**src/rtl/cla_add_sequencer.sv**
```systemverilog
// cla_add_sequencer: multi-cycle WIDTH-bit add/subtract using one shared
// 8-bit carry-lookahead slice, one slice per cycle from LSB to MSB.
// Ports: clock, reset (sync, active-high), start, ctrl_ALUopcode[4:0],
//   data_operandA/B[WIDTH-1:0] in; data_result, overflow, carry_out,
//   isNotEqual, isLessThan, busy, data_resultRDY out.

module cla_block (
    input  logic [7:0] a,
    input  logic [7:0] b,
    input  logic       cin,
    input  logic       pin,
    input  logic       gin,
    output logic [7:0] s,
    output logic       cout,
    output logic       pout,
    output logic       gout
);
    logic [7:0] p;
    logic [7:0] g;
    logic [8:0] c;
    logic       gg;
    logic       pp;

    always_comb begin
        p    = a ^ b;
        g    = a & b;
        c    = '0;
        c[0] = cin;
        gg   = 1'b0;
        pp   = 1'b1;
        for (int i = 0; i < 8; i++) begin
            c[i+1] = g[i] | (p[i] & c[i]);
            gg     = g[i] | (p[i] & gg);
            pp     = pp & p[i];
        end
        s    = p ^ c[7:0];
        // carry into bit 7, used for signed overflow detection
        cout = c[7];
        // gin merges a lower group's generate; pin kills group propagate
        gout = gg | (pp & gin);
        pout = pp & ~pin;
    end
endmodule

module cla_add_sequencer #(
    parameter int WIDTH = 32
) (
    input  logic             clock,
    input  logic             reset,
    input  logic             start,
    input  logic [4:0]       ctrl_ALUopcode,
    input  logic [WIDTH-1:0] data_operandA,
    input  logic [WIDTH-1:0] data_operandB,
    output logic [WIDTH-1:0] data_result,
    output logic             overflow,
    output logic             carry_out,
    output logic             isNotEqual,
    output logic             isLessThan,
    output logic             busy,
    output logic             data_resultRDY
);
    localparam int N  = WIDTH / 8;
    localparam int IW = (N > 1) ? $clog2(N) : 1;

    typedef enum logic [1:0] {IDLE, RUN, DONE} state_e;

    state_e           state_q, state_d;
    logic [IW-1:0]    idx_q, idx_d;
    logic             carry_q, carry_d;
    logic             sub_q, sub_d;
    logic [WIDTH-1:0] a_q, a_d;
    logic [WIDTH-1:0] b_q, b_d;
    logic [WIDTH-1:0] res_q, res_d;
    logic             ovf_q, ovf_d;
    logic             co_q, co_d;
    logic             ne_q, ne_d;
    logic             lt_q, lt_d;

    logic [IW+2:0]    base;
    logic [7:0]       sl_a;
    logic [7:0]       sl_b;
    logic [7:0]       sl_s;
    logic             sl_c7;
    logic             sl_p;
    logic             sl_g;
    logic             sl_c8;
    logic             legal;
    logic             last;

    assign base  = {idx_q, 3'b000};
    assign sl_a  = a_q[base +: 8];
    assign sl_b  = b_q[base +: 8];
    assign sl_c8 = sl_g | (sl_p & carry_q);
    assign legal = (ctrl_ALUopcode == 5'b00000) ||
                   (ctrl_ALUopcode == 5'b00001);
    assign last  = (idx_q == IW'(N - 1));

    cla_block u_slice (
        .a    (sl_a),
        .b    (sl_b),
        .cin  (carry_q),
        .pin  (1'b0),
        .gin  (1'b0),
        .s    (sl_s),
        .cout (sl_c7),
        .pout (sl_p),
        .gout (sl_g)
    );

    always_comb begin
        state_d = state_q;
        idx_d   = idx_q;
        carry_d = carry_q;
        sub_d   = sub_q;
        a_d     = a_q;
        b_d     = b_q;
        res_d   = res_q;
        ovf_d   = ovf_q;
        co_d    = co_q;
        ne_d    = ne_q;
        lt_d    = lt_q;
        unique case (state_q)
            IDLE, DONE: begin
                state_d = IDLE;
                if (start && legal) begin
                    // subtract is A + ~B + 1: invert B, seed carry with 1
                    sub_d   = ctrl_ALUopcode[0];
                    a_d     = data_operandA;
                    b_d     = ctrl_ALUopcode[0] ? ~data_operandB
                                                : data_operandB;
                    carry_d = ctrl_ALUopcode[0];
                    idx_d   = '0;
                    state_d = RUN;
                end
            end
            RUN: begin
                res_d[base +: 8] = sl_s;
                carry_d          = sl_c8;
                if (last) begin
                    ovf_d   = sl_c7 ^ sl_c8;
                    co_d    = sl_c8;
                    ne_d    = |res_d;
                    lt_d    = sub_q & (res_d[WIDTH-1] ^ ovf_d);
                    state_d = DONE;
                end else begin
                    idx_d = idx_q + 1'b1;
                end
            end
            default: state_d = IDLE;
        endcase
    end

    always_ff @(posedge clock) begin
        if (reset) begin
            state_q <= IDLE;
            idx_q   <= '0;
            carry_q <= 1'b0;
            sub_q   <= 1'b0;
            a_q     <= '0;
            b_q     <= '0;
            res_q   <= '0;
            ovf_q   <= 1'b0;
            co_q    <= 1'b0;
            ne_q    <= 1'b0;
            lt_q    <= 1'b0;
        end else begin
            state_q <= state_d;
            idx_q   <= idx_d;
            carry_q <= carry_d;
            sub_q   <= sub_d;
            a_q     <= a_d;
            b_q     <= b_d;
            res_q   <= res_d;
            ovf_q   <= ovf_d;
            co_q    <= co_d;
            ne_q    <= ne_d;
            lt_q    <= lt_d;
        end
    end

    assign data_result    = res_q;
    assign overflow       = ovf_q;
    assign carry_out      = co_q;
    assign isNotEqual     = ne_q;
    assign isLessThan     = lt_q;
    assign busy           = (state_q == RUN);
    assign data_resultRDY = (state_q == DONE);
endmodule

```
**config.mk**
```make
export PLATFORM = asap7
export DESIGN_NAME = cla_add_sequencer
export DESIGN_NICKNAME = d
export VERILOG_FILES = /design/src/rtl/cla_add_sequencer.sv
export SDC_FILE = /design/constraint.sdc
export NUM_CORES = 1
export LEC_CHECK = 0
export ABC_CLOCK_PERIOD_IN_PS = 1380
export BUFFER_PORTS_ARGS = -buffer_cell BUFx2_ASAP7_75t_R
export CORE_ASPECT_RATIO = 1.4
export CORE_MARGIN = 1.5
export CORE_UTILIZATION = 32
export CORNER = WC
export CTS_CLUSTER_DIAMETER = 50
export DETAILED_ROUTE_END_ITERATION = 6
export MAX_ROUTING_LAYER = M5
export PLACE_DENSITY = 0.54
export REMOVE_ABC_BUFFERS = 1
export SLEW_MARGIN = 20
export SYNTH_ARGS = -nofsm -noshare
export SYNTH_HDL_FRONTEND = slang
export SYNTH_SLANG_ARGS = --single-unit
```
**constraint.sdc**
```tcl
# times in ps, capacitances in fF
create_clock -name clock -period 1380 [get_ports clock]
set_clock_uncertainty 5 [all_clocks]
set_input_delay 69 -clock clock [delete_from_list [all_inputs] [get_ports clock]]
set_output_delay 69 -clock clock [all_outputs]
set_load 1 [all_outputs]
```
# Word-level counts from Yosys, hierarchy flattened
# Index checks and enable logic that the tools add are counted.
dict set report totals {
  ff_bits 106
  in_bits 72
  output_inout_bits 38
  wordCells 89
}
dict set report classes {
  addsub 2
  eq_ne 7
  shifts 4
  muxes 10
  bitwise 44
  n_reduce_logical 11
}
# op count
set op_table {}
lappend op_table {{32-bit by 6-bit indexed part select with 8-bit output} 2}
lappend op_table {{32-bit bitwise mux} 1}
lappend op_table {{32-bit two-way mux} 1}
lappend op_table {{32-bit inverter} 1}
lappend op_table {{32-bit OR reduction} 1}
lappend op_table {{8-bit by 7-bit variable shift with 32-bit output, first input constant} 1}
lappend op_table {{8-bit by 7-bit indexed part select with 32-bit output} 1}
lappend op_table {{1-bit bitwise AND} 23}
lappend op_table {{8-bit XOR} 2}
lappend op_table {{1-bit bitwise OR} 15}
lappend op_table {{8-bit bitwise AND} 1}
lappend op_table {{2-bit one-hot mux with 2 select lines} 2}
lappend op_table {{5-bit negation with 7-bit output} 1}
lappend op_table {{2-bit two-way mux} 3}
lappend op_table {{2-bit AND reduction} 3}
lappend op_table {{5-bit by 1-bit equality test with 1-bit output, second input constant} 1}
lappend op_table {{5-bit zero test} 1}
lappend op_table {{2-bit equality test, second input constant} 2}
lappend op_table {{2-bit inequality test, second input constant} 2}
lappend op_table {{3-bit AND reduction} 1}
lappend op_table {{2-bit by 1-bit adder with 2-bit output, second input constant} 1}
lappend op_table {{2-bit by 1-bit equality test with 1-bit output, second input constant} 1}
lappend op_table {{2-bit zero test} 1}
lappend op_table {{1-bit two-way mux} 2}
lappend op_table {{other kinds (7)} 8}

# Longest topological paths before layout
# Gate-level depths: netlist of run 1.
dict set report depth {
  word_depth 21
  ltp_mapped 21
  mapped_depth_nobuf 18
}

# Hierarchy
# Synthesis of run 1 repeated with hierarchy kept, for this count alone.
dict set report hier_totals {
  cells_unflattened 739
  hier_area_um2 89.871
}
# module instances cells_per_inst area_each_um2 seq_area_each_um2
set modules_own_cells {}
lappend modules_own_cells {cla_add_sequencer 1 697 85.103 30.910}
lappend modules_own_cells {cla_block 1 42 4.768 0.000}

# Least setup slack after synthesis of run 1
# OpenSTA, ideal clock, no wires.
dict set report synth_timing {
  path_type {reg2reg}
  startpoint {reg idx_q[1]}
  endpoint {reg ne_q (netlist: isNotEqual)}
  setup_ps 28.8
  t_arrival_ps 933.7
  required_time_ps 1346.2
  setup_slack_ps 412.5
  path_stages_with_launch 22
  n_path_buf 3
  synth_period_minus_slack_ps 967.5
  cell_sequence {DFFHQNx1 BUFx6f BUFx12f INVx4 BUFx3 OAI21x1 AO21x1 NAND2x1 OAI21x1 MAJx2 AO21x2 FAx1 INVx1 FAx1 INVx1 FAx1 AO21x1 OA211x2 OA211x2 AND4x2 NAND3x1 OA31x2}
}
dict set report synth_between {
  elab_chain_len 20
  elab_cells_between_ends 26
  classes_between {add/sub (1); eq/ne (1); shift (4); mux (1); bitwise (17); reduce/logical (2)}
}
# element line
set synth_lines {}
lappend synth_lines {{start: declaration} 68} ;# logic [IW-1:0] idx_q, idx_d;
lappend synth_lines {{start signal: assignment} 168} ;# idx_q <= idx_d;
lappend synth_lines {{32-bit by 6-bit indexed part select with 8-bit output, on equally long branches} {91, 92}}
lappend synth_lines {{8-bit XOR} 25} ;# p = a ^ b;
lappend synth_lines {{1-bit bitwise AND} 32} ;# c[i+1] = g[i] | (p[i] & c[i]);
lappend synth_lines {{1-bit bitwise OR} 32}
lappend synth_lines {{1-bit bitwise AND} 32}
lappend synth_lines {{1-bit bitwise OR} 32}
lappend synth_lines {{1-bit bitwise AND} 32}
lappend synth_lines {{1-bit bitwise OR} 32}
lappend synth_lines {{[4 not listed]} --}
lappend synth_lines {{1-bit bitwise AND} 32}
lappend synth_lines {{1-bit bitwise OR} 32}
lappend synth_lines {{1-bit bitwise AND} 32}
lappend synth_lines {{1-bit bitwise OR} 32}
lappend synth_lines {{8-bit XOR} 36} ;# s = p ^ c[7:0];
lappend synth_lines {{8-bit by 7-bit indexed part select with 32-bit output} 137} ;# res_d[base +: 8] = sl_s;
lappend synth_lines {{32-bit bitwise mux} 137}
lappend synth_lines {{32-bit OR reduction} 142} ;# ne_d = |res_d;
lappend synth_lines {{end signal: assignment} 176} ;# ne_q <= ne_d;
lappend synth_lines {{end: declaration} 76} ;# logic ne_q, ne_d;
# Several ways; a longest one is shown, not always the timed one.
# A chain may end at the register's enable or synchronous reset.

# Final worst setup path of run 1
# Ends and elaborated chain as after synthesis.

==> results of run 1 <==
state kept, by name (all words and copies together) (netlist names):
signal       count
idx_q            2
carry_q          1
carry_out        1
isLessThan       1
state_q          2
overflow         1
sub_q            1
isNotEqual       1
data_result     32
b_q             32
a_q             32
synthesized netlist by cell type, drive strengths merged:
library cell,n
BUF,151
OA211,119
OA22,1
OA21,11
INV,68
AOI211,1
AO22,3
DFFHQN,106
AND5,1
NAND2,111
AND4,5
XNOR2,8
AND3,6
AO21,31
MAJ,3
OA31,1
AND2,17
OR3,5
AO32,6
OR2,18
FA,6
AOI21,4
OAI21,14
OR4,1
NAND3,1
AO221,1
NOR2,11
XOR2,34
cell usage in the layout (no fill, tap or decap), types with 2 or more instances in the layout:
| cell | synthesis | layout |
|---|---|---|
| BUFx2 | 139 | 153 |
| OA211x2 | 119 | 119 |
| NAND2x1 | 111 | 111 |
| DFFHQNx1 | 106 | 105 |
| INVx1 | 67 | 66 |
| XOR2x2 | 34 | 34 |
| AO21x1 | 30 | 30 |
| OR2x2 | 18 | 18 |
| AND2x2 | 17 | 17 |
| OAI21x1 | 14 | 14 |
| OA21x2 | 11 | 11 |
| NOR2x1 | 10 | 10 |
| BUFx4 | 0 | 9 |
| XNOR2x2 | 7 | 7 |
| AND3x1 | 6 | 6 |
| AO32x1 | 6 | 6 |
| FAx1 | 6 | 6 |
| OR3x1 | 5 | 5 |
| INVx3 | 0 | 5 |
| AOI21x1 | 4 | 4 |
| AND4x1 | 4 | 4 |
| MAJx2 | 3 | 3 |
| AO22x1 | 3 | 3 |
| BUFx12f | 1 | 2 |
kinds of logic (layout without fill, tap and decap cells):
group,count (synthesis),count (layout),synth area share
flip-flops,106,106,0.339
AND/OR/NAND/NOR,176,176,0.172
adder cells (fa/ha/maj),9,9,0.0178
XOR/XNOR,42,42,0.0741
AO/OA/AOI/OAI,192,192,0.237
buffers and inverters,219,240,0.159
how the worst max path moves through the flow:
stage	from	end	slack (ps)	depth (start not counted)
2_1_floorplan	idx_q[1]$_SDFFE_PP0P_	isNotEqual$_SDFFE_PP0P_	138	18
3_3_place_gp	idx_q[1]$_SDFFE_PP0P_	isNotEqual$_SDFFE_PP0P_	241	19
3_5_place_dp	idx_q[1]$_SDFFE_PP0P_	isNotEqual$_SDFFE_PP0P_	221	19
4_1_cts	idx_q[1]$_SDFFE_PP0P_	isNotEqual$_SDFFE_PP0P_	218	19
5_1_grt	idx_q[1]$_SDFFE_PP0P_	isNotEqual$_SDFFE_PP0P_	162	19
6_report	idx_q[1]$_SDFFE_PP0P_	isNotEqual$_SDFFE_PP0P_	215	19
metal layers:
layer	GRT usage	wire [um]
M7	-	0
M6	-	0
M5	0.0251	90
M4	0.0180	104
M3	0.113	928
M2	0.126	782
area by class of cell:
class | instances | area share
inverters | 68 | 0.0314
flip-flops and latches | 106 | 0.318
multi-input cells | 419 | 0.470
repair buffers | 156 | 0.122
well taps | 146 | 0.0438
clock inverters | 6 | 0.00525
clock buffers | 10 | 0.0102
per-stage QoR:
| step | cell area [um^2] | instances |
|---|---|---|
| 3_5_place_dp | 92.8 | 861 |
| 3_3_place_gp | 92.5 | 856 |
| 6_report | 97.2 | 911 |
| 4_1_cts | 94.6 | 881 |
| 5_1_grt | 97.2 | 911 |
| 2_1_floorplan | 79.6 | 593 |
repair_timing:
action | in CTS | in global routing
hold buffers | 4 | 26
endpoints found under the setup margin | 0 | 0
hold endpoints to repair | 8 | 26
report_power, final:
part           internal (uW)  switching, uW  leakage [uW]
registers               72.8           1.01         0.270
logic                   10.0           7.14          1.09
clock network           11.6           24.5        0.0239
total                   94.5           32.7          1.38
==> impl_metrics.py, run 1 <==
metrics = {
    "status": {
        "status": "finished clean",
    },
    "logic_synthesis": {
        "synth_top_area_frac": 0.339,
        "syn_area_um2": 91.1,
        "syn_area_per_cell_um2": 0.122,
        "ys_types": 37,
        "ys_warn_count": 1,
        "synth_seq_cells": 106,
        "netlist_top_cells_area": "DFFHQNx1, OA211x2, BUFx2",
        "ys_seq_area_frac": 0.339,
        "yosysTopAreaCell": "DFFHQNx1",
        "synth_cells": 744,
    },
    "setup_path": {
        "cp_data_required_time_ps": 1458,
        "cpPeakStageDelay_ps": 188,
        "timing.rr.start": "idx_q[1]$_SDFFE_PP0P_",
        "cp_slowest_cell": "DFFHQNx3",
        "critPathTopFamily": "compound AO/OA/AOI/OAI gates",
        "reg2reg_depth": 19,
        "path_cells": "BUFx2 -> NAND2x1 -> OA211x2 -> NOR2x2 -> MAJx2 -> OAI21x1 -> MAJx2 -> AO21x2 -> FAx1 -> INVx1 -> FAx1 -> INVx1 -> FAx1 -> AO21x1 -> OA211x2 -> OA211x2 -> AND4x2 -> NAND3x1 -> OA31x2",
        "worst_r2r_endpoint": "isNotEqual$_SDFFE_PP0P_",
        "path_max_fanout": 45,
        "reg2reg_setup_slack_ps": 215,
        "startpoint_type": "flip-flop",
        "worst-setup-path-type": "reg2reg",
        "cp-end-kind": "flip-flop",
        "cp_num_buf_inv": 3,
        "crit_arrival_ps": 1243,
    },
    "cells_and_area": {
        "multiInputGateArea_um2": 45.6,
        "fillers": 1424,
        "regArea_um2": 30.9,
        "drive_gt1_frac": 0.508,
        "fin_util": 0.347,
        "nNetsFinal": 838,
        "num_antenna_cells": 0,
        "syn_to_final_growth_pct": 6.72,
    },
    "floorplanning": {
        "dieHeight_um": 23.0,
        "initial_core_util": 0.325,
        "die_area_um2": 396,
        "core-area_um2": 280,
        "rows": 73,
        "die_w_um": 17.3,
        "pin_count": 110,
    },
    "hold_path": {
        "hp-class": "in2reg",
        "min_from": "data_operandA[9]",
        "hold_depth": 2,
        "hold-path-endpoint": "a_q[9]$_SDFFE_PP0P_",
    },
    "power": {
        "leakagePower_uw": 1.38,
        "worst_ir_drop_vdd_mv": 0.391,
        "powerDensity_nw_per_um2": 1320,
        "power_uw": 129,
    },
    "clocking": {
        "post-cts-setup-buffers": 0,
        "cts.clk_slew.worst_paths_ps": 46,
        "cts_buffer_depth": 2,
        "cts_root_buffer": "BUFx4",
        "cts.sinks": 106,
        "cts_tree": "built",
        "post_cts_resized": 0,
        "clock_latency_ps": 103,
        "cts.htree.levels": 3,
        "cts_buffers": 9,
    },
    "timing": {
        "fin_tns_setup_ps": 0,
        "fin_ws_ps": 215,
        "max_freq_ghz": 0.858,
        "drv_slew": 0,
        "rsz0062_at_grt": "no",
        "period_needed_ps": 1165,
        "worst_pin_slew_ps": 248,
        "relSlewSlack": 0.226,
        "fin_worst_hold_slack_ps": 8.08,
        "hold_violations": 0,
        "setup_viol": 0,
        "fin_crit_sh": 0.844,
    },
    "place": {
        "dp_hpwl_um": 1450,
        "portBuffers": 109,
        "preCtsSetupSlack_ps": 221,
        "gp_congestion": 0.578,
    },
    "global_routing": {
        "grt_max_degree": 80,
        "grt_usage": 0.0749,
        "grt_pass1_wl_um": 2890,
        "first_global_vias": 5384,
        "grt_overflow": 0,
    },
    "routing": {
        "wl_um": 1910,
        "drt-initial-drc-count": 142,
        "ant_nets": 0,
        "routedWlPerCell_um": 2.09,
        "dr.pass1.iters": 4,
        "num_vias": 5855,
        "viasPerCell": 6.43,
        "drc": 0,
    },
    "run": {
        "max-cap-violations": 0,
    },
}
Power figures use the tool's default switching activity.
==> inputs of run 2 (changes only) <==
--- a/config.mk
+++ b/config.mk
@@ -5,7 +5,8 @@
 export SDC_FILE = /design/constraint.sdc
 export NUM_CORES = 1
 export LEC_CHECK = 0
-export ABC_CLOCK_PERIOD_IN_PS = 1380
+export ABC_AREA = 1
+export ABC_CLOCK_PERIOD_IN_PS = 1036
 export BUFFER_PORTS_ARGS = -buffer_cell BUFx2_ASAP7_75t_R
 export CORE_ASPECT_RATIO = 1.4
 export CORE_MARGIN = 1.5
@@ -14,7 +15,7 @@
 export CTS_CLUSTER_DIAMETER = 50
 export DETAILED_ROUTE_END_ITERATION = 6
 export MAX_ROUTING_LAYER = M5
-export PLACE_DENSITY = 0.54
+export PLACE_DENSITY = 0.56
 export REMOVE_ABC_BUFFERS = 1
 export SLEW_MARGIN = 20
 export SYNTH_ARGS = -nofsm -noshare
==> constraint.sdc (replaced) <==
# times in ps, capacitances in fF
create_clock -name clock -period 1036 [get_ports clock]
set_clock_uncertainty 5 [all_clocks]
set_input_delay 51.8 -clock clock [delete_from_list [all_inputs] [get_ports clock]]
set_output_delay 51.8 -clock clock [all_outputs]
set_load 1 [all_outputs]
==> run 2 against run 1 <==
Register-to-register slack worse by 150 ps. Synthesized cell count is 0.13% lower. Critical path type unchanged. Wire length is 4.6% higher. Clock-buffer cell count is 2 higher. Area after synthesis is 0.45% higher. Maximum frequency is 20% higher. Sequential power is 33% higher. Highest routed layer unchanged. Hold slack better by 8.4 ps.
==> impl_metrics.py, run 2 <==
metrics = {
    "setup_path": {
        "cpPeakStageDelay_ps": 156,
        "path_max_fanout": 12,
        "timing.rr.start": "idx_q[0]$_SDFFE_PP0P_",
        "reg2reg_depth": 22,
        "worst-setup-path-type": "reg2reg",
        "startpoint_type": "flip-flop",
        "reg2reg_setup_slack_ps": 63,
        "cp_slowest_cell": "DFFHQNx2",
        "crit_arrival_ps": 1046,
        "cp-end-kind": "flip-flop",
        "cp_num_buf_inv": 4,
        "critPathTopFamily": "simple AND/OR/NAND/NOR gates",
        "cp_data_required_time_ps": 1109,
        "worst_r2r_endpoint": "isNotEqual$_SDFFE_PP0P_",
        "path_cells": "BUFx6f -> NOR2x1 -> INVx1 -> AOI21x1 -> NOR2x1 -> NAND2x1 -> NAND2x1 -> AO21x2 -> OAI21x1 -> AOI21x1 -> OAI21x1 -> FAx1 -> INVx1 -> FAx1 -> INVx1 -> OAI21x1 -> AND2x2 -> NAND2x1 -> NOR2x1 -> NAND3x1 -> NOR3x1 -> AOI21x1",
    },
    "cells_and_area": {
        "num_antenna_cells": 0,
        "fin_area_um2": 104,
        "nNetsFinal": 917,
        "regArea_um2": 30.9,
        "layout_common_cells": "BUFx2, INVx1, DFFHQNx1",
        "fillers": 1469,
        "syn_to_final_growth_pct": 13.1,
        "fin_util": 0.368,
        "multiInputGateArea_um2": 47.1,
        "drive_gt1_frac": 0.482,
        "mostFrequentLayoutCell": "BUFx2",
    },
    "floorplanning": {
        "die_area_um2": 398,
        "core-area_um2": 281,
        "rows": 73,
        "die_w_um": 17.3,
        "pin_count": 110,
        "dieHeight_um": 23.0,
        "initial_core_util": 0.326,
    },
    "logic_synthesis": {
        "synth_cells": 743,
        "synth_seq_cells": 106,
        "synth-async-reset-ratio": 0,
        "ys_seq_area_frac": 0.338,
        "ys_types": 40,
        "ys.flop_type": "DFFHQNx1",
        "yosys-top-cells-count": "INVx1, DFFHQNx1, OA21x2, NAND2x1, BUFx2",
        "synth_top_area_frac": 0.338,
        "syn_area_um2": 91.5,
        "ys_warn_count": 1,
        "netlist_top_cells_area": "DFFHQNx1, OA21x2, NAND2x1",
        "yosysMostFrequentCell": "INVx1",
        "syn_area_per_cell_um2": 0.123,
        "yosysTopAreaCell": "DFFHQNx1",
    },
    "timing": {
        "fin_crit_sh": 0.939,
        "rsz0062_at_grt": "no",
        "relSlewSlack": 0.284,
        "hold_violations": 0,
        "drv_slew": 0,
        "fin_ws_ps": 63.4,
        "worst_pin_slew_ps": 229,
        "max_freq_ghz": 1.03,
        "setup_viol": 0,
        "fin_tns_setup_ps": 0,
        "period_needed_ps": 973,
        "fin_worst_hold_slack_ps": 16.4,
    },
    "power": {
        "p_sw_frac": 0.242,
        "pwr-share-clk": 0.338,
        "worst_ir_drop_vdd_mv": 0.626,
        "pwr-share-seq": 0.513,
        "leakagePower_uw": 1.44,
        "p_int_uw": 144,
        "switchingPower_uw": 46.4,
        "pwr-share-comb": 0.149,
        "powerDensity_nw_per_um2": 1860,
    },
    "global_routing": {
        "grt_pass1_wl_um": 3100,
        "grt_usage": 0.0792,
        "grt_max_degree": 74,
        "first_global_vias": 5888,
        "grt_overflow": 0,
    },
    "clocking": {
        "cts_tree": "built",
        "cts.htree.levels": 3,
        "cts_buffer_depth": 2,
        "cts.sinks": 106,
        "cts.clk_slew.worst_paths_ps": 48,
        "cts_buffers": 9,
        "clock_latency_ps": 100,
        "cts_root_buffer": "BUFx4",
    },
    "routing": {
        "num_vias": 6124,
        "dr.pass1.iters": 4,
        "drt-initial-drc-count": 107,
        "ant_nets": 0,
        "routedWlPerCell_um": 2.01,
        "wl_um": 1990,
        "drc": 0,
        "viasPerCell": 6.19,
    },
    "place": {
        "place_area_um2": 96.8,
        "gp_congestion": 0.589,
        "dp_hpwl_um": 1520,
        "preCtsSetupSlack_ps": 4.99,
        "portBuffers": 109,
    },
    "hold_path": {
        "hold-path-endpoint": "a_q[11]$_SDFFE_PP0P_",
        "hold_depth": 3,
        "min_from": "data_operandA[11]",
        "hp-class": "in2reg",
    },
    "run": {
        "max-cap-violations": 0,
    },
    "status": {
        "status": "finished clean",
    },
}
[run 2: cell types whose count changed after synthesis, sizes merged, moves of 8 or more]
cell	delta
AND2	-8
AO21	-9
AOI21	+18
BUF	-57
INV	+46
NAND2	-21
NOR2	+36
OA21	+87
OA211	-69
OR2	-17
XNOR2	+16
XOR2	-22
[run 2: cell type report]
type,instances,area share
clock inverter,3,0.00282
timing repair buffer,179,0.130
tap,146,0.0411
inverter,114,0.0527
sequential,106,0.299
clock buffer,12,0.0193
multi-input combinational,429,0.455
[run 2: cell families after synthesis]
logic type / after synthesis / share of synthesized area
and+or+nand+nor: 158 / 0.162
xor gates and xnor gates: 36 / 0.0633
adders and majority gates: 6 / 0.0134
DFF: 106 / 0.338
buffers and inverters: 208 / 0.147
AOI/OAI and AO/OA: 229 / 0.276
[run 2: routing by layer]
layer  routed length [um]  vias up  track usage
M4                    131       66       0.0182
M5                     84        0       0.0219
M7                      0        -            -
M1                      -     2524            -
M2                    801     3286        0.128
M6                      0        0            -
M3                    975      248        0.127
[run 2: timing repair]
action | 4_1_cts | 5_1_grt
endpoints found under the hold margin | 34 | 5
endpoints found under the setup margin | 1 | 1
resized for setup | 0 | 0
pin swaps | 1 | 1
hold buffers | 50 | 5
setup buffers | 0 | 1
[run 2: power by group through the flow]
stage / Sequential (uW) / Combinational, uW / Clock (uW)
after floorplan: 103 / 18.3 / 0
after global placement: 103 / 26.1 / 0
after detailed placement: 103 / 26.1 / 0
after CTS: 98.5 / 28.7 / 66.0
after global routing: 98.6 / 30.3 / 68.8
final: 98.5 / 28.7 / 64.9
[run 2: worst max path at each step]
stage                          start                       to  cells past startpoint
2_1_floorplan  idx_q[0]$_SDFFE_PP0P_  isNotEqual$_SDFFE_PP0P_                     21
3_3_place_gp   idx_q[0]$_SDFFE_PP0P_  isNotEqual$_SDFFE_PP0P_                     24
3_5_place_dp   idx_q[0]$_SDFFE_PP0P_  isNotEqual$_SDFFE_PP0P_                     24
4_1_cts        idx_q[0]$_SDFFE_PP0P_  isNotEqual$_SDFFE_PP0P_                     24
5_1_grt        idx_q[0]$_SDFFE_PP0P_  isNotEqual$_SDFFE_PP0P_                     22
6_report       idx_q[0]$_SDFFE_PP0P_  isNotEqual$_SDFFE_PP0P_                     22
[run 2: worst register-to-register path: stages, from the launching register on]
cell,delay (ps)
DFFHQNx2,156
BUFx6f,62
NOR2x1,29
INVx1,19
AOI21x1,20
NOR2x1,32
NAND2x1,35
NAND2x1,18
AO21x2,40
OAI21x1,31
AOI21x1,21
OAI21x1,26
FAx1,31
INVx1,29
FAx1,137
INVx1,62
OAI21x1,29
AND2x2,40
NAND2x1,25
NOR2x1,25
NAND3x1,32
NOR3x1,29
AOI21x1,19
[run 2: stage by stage]
stage	power (uW)	cells
floorplan	121	649
global placement	129	917
detailed placement	129	917
CTS	193	982
global route	198	989
finish	192	989
==> inputs of run 3 (changes only) <==
--- a/config.mk
+++ b/config.mk
@@ -15,7 +15,7 @@
 export CTS_CLUSTER_DIAMETER = 50
 export DETAILED_ROUTE_END_ITERATION = 6
 export MAX_ROUTING_LAYER = M5
-export PLACE_DENSITY = 0.56
+export PLACE_DENSITY_LB_ADDON = 0.2
 export REMOVE_ABC_BUFFERS = 1
 export SLEW_MARGIN = 20
 export SYNTH_ARGS = -nofsm -noshare
==> run 3 against run 2 <==
Global-route usage rose by 0.12 points. Non-clock buffer count down 1. Cell count is the same. First-iteration DRC count decreased by 22%. Wire length grew 0.45%. Combinational power about the same. Via count down 1.3%. Setup slack better by 10 ps. Maximum frequency rose by 1.0%. Sequential share of layout area up 0.13 points. Clock power is 10% lower. Sequential cell count stayed put. Largest power group unchanged.
==> impl_metrics.py, run 3 (synthesis results as in run 2) <==
metrics = {
    "global_routing": {
        "grt_max_degree": 67,
        "grt_pass1_wl_um": 3120,
        "grt_overflow": 0,
        "grt_usage": 0.0803,
        "first_global_vias": 5870,
    },
    "timing": {
        "relSlewSlack": 0.303,
        "setup_viol": 0,
        "max_freq_ghz": 1.04,
        "period_needed_ps": 963,
        "worst_pin_slew_ps": 223,
        "fin_tns_setup_ps": 0,
        "fin_crit_sh": 0.929,
        "fin_worst_hold_slack_ps": 14.8,
        "hold_violations": 0,
        "rsz0062_at_grt": "no",
        "drv_slew": 0,
    },
    "setup_path": {
        "startpoint_type": "flip-flop",
        "setup.worst_path.start": "idx_q[0]$_SDFFE_PP0P_",
        "cp-end-kind": "flip-flop",
        "crit_arrival_ps": 1038,
        "crit_end": "isNotEqual$_SDFFE_PP0P_",
        "cp_data_required_time_ps": 1111,
        "reg2reg_setup_slack_ps": 73,
        "reg2reg_depth": 22,
        "worst-setup-path-type": "reg2reg",
        "worst_r2r_endpoint": "isNotEqual$_SDFFE_PP0P_",
        "timing.rr.start": "idx_q[0]$_SDFFE_PP0P_",
        "path_max_fanout": 16,
    },
    "power": {
        "p_sw_frac": 0.250,
        "pwr-share-clk": 0.315,
        "pwr-share-comb": 0.154,
        "powerDensity_nw_per_um2": 1800,
        "leakagePower_uw": 1.41,
        "pwr-share-seq": 0.531,
        "worst_ir_drop_vdd_mv": 0.568,
        "switchingPower_uw": 46.3,
        "p_int_uw": 138,
    },
    "routing": {
        "drt-initial-drc-count": 83,
        "num_vias": 6044,
        "wl_um": 2000,
        "viasPerCell": 6.11,
        "routedWlPerCell_um": 2.02,
        "dr.pass1.iters": 3,
        "ant_nets": 0,
        "drc": 0,
    },
    "hold_path": {
        "hp-class": "in2reg",
    },
    "floorplanning": {
        "core-area_um2": 281,
        "pin_count": 110,
        "die_w_um": 17.3,
        "dieHeight_um": 23.0,
        "initial_core_util": 0.326,
        "die_area_um2": 398,
        "rows": 73,
    },
    "clocking": {
        "cts_buffers": 9,
        "cts_buffer_depth": 2,
        "cts.sinks": 106,
        "cts.clk_slew.worst_paths_ps": 46,
        "cts_tree": "built",
        "cts_root_buffer": "BUFx4",
        "cts.htree.levels": 3,
        "clock_latency_ps": 103,
    },
    "place": {
        "placed_cells": 917,
        "place_area_um2": 96.8,
        "portBuffers": 109,
        "dp_hpwl_um": 1520,
        "gp_congestion": 0.606,
    },
    "cells_and_area": {
        "nNetsFinal": 916,
        "multiInputGateArea_um2": 47.1,
        "fin_util": 0.367,
        "layout_common_cells": "BUFx2, INVx1, DFFHQNx1",
        "num_antenna_cells": 0,
        "drive_gt1_frac": 0.482,
        "fillers": 1466,
        "mostFrequentLayoutCell": "BUFx2",
        "final_cells": 989,
        "syn_to_final_growth_pct": 12.7,
        "fin_area_um2": 103,
        "regArea_um2": 30.9,
    },
    "run": {
        "max-cap-violations": 0,
    },
    "status": {
        "status": "finished clean",
    },
}
[run 3: cell types whose count changed in the layout (fill, tap and decap cells not counted)]
cell and change:
INVx5 -1, CKINVDCx6p67 +1, BUFx24 -1, BUFx5 -1, BUFx16f -1, BUFx2 +2, INVx6 -1, INVx3 +2
[run 3: how the worst min path moves through the flow]
stage / startpoint / to / cells past startpoint
3_3_place_gp: overflow$_SDFFE_PP0P_ / overflow$_SDFFE_PP0P_ / 1
4_1_cts: data_operandA[8] / a_q[8]$_SDFFE_PP0P_ / 3
2_1_floorplan: reset / sub_q$_SDFFE_PP0P_ / 1
6_report: data_operandA[20] / a_q[20]$_SDFFE_PP0P_ / 3
5_1_grt: data_operandA[12] / a_q[12]$_SDFFE_PP0P_ / 3
3_5_place_dp: overflow$_SDFFE_PP0P_ / overflow$_SDFFE_PP0P_ / 1
[run 3: layer usage]
layer  global-route usage  vias to the layer above  routed length (um)
M5                 0.0194                        0                  69
M7                      -                        -                   0
M2                  0.138                     3249                 859
M1                      -                     2522                   -
M4                 0.0183                       57                 113
M6                      -                        0                   0
M3                  0.124                      216                 958
[run 3: layout make-up]
class	instances	area share
clock buffers	12	0.0158
clock inverters	4	0.00552
inverters	114	0.0529
multi-input cells	429	0.457
flip-flops and latches	106	0.300
well taps	146	0.0413
repair buffers	178	0.127
[run 3: power groups by stage]
stage	Sequential, uW	Clock, uW	Combinational (uW)
3_3_place_gp	103	0	26.1
4_1_cts	98.4	59.9	28.8
2_1_floorplan	103	0	18.3
3_5_place_dp	103	0	26.1
5_1_grt	98.5	62.8	30.3
6_report	98.4	58.3	28.6
[run 3: critical path: stages, from the launching register on]
cell and delay, ps:
DFFHQNx2 119, BUFx6f 59, NAND2x2 35, BUFx2 71, OAI22x1 35, AOI221x1 54, OAI22x1 31, AOI21x1 24
OAI21x1 21, FAx1 33, INVx1 28, FAx1 49, INVx1 35, FAx1 96, BUFx3 41, INVx1 22
AO21x1 39, NOR2x1 21, NAND2x1 21, NOR2x1 19, NAND3x1 32, NOR3x1 28, AOI21x1 19
[run 3: through the flow]
step                      worst slack [ps]  total power, uW
after floorplan                      -58.9              121
after global placement                42.2              129
after detailed placement              28.2              129
after CTS                             20.8              187
after global routing                  24.4              192
final                                 73.5              185
[run 3: repair_timing]
item / CTS / global route
hold buffers: 53 / 2
resized for setup: 0 / 0
hold endpoints to repair: 34 / 2
setup buffers: 0 / 1
endpoints found under the setup margin: 0 / 1
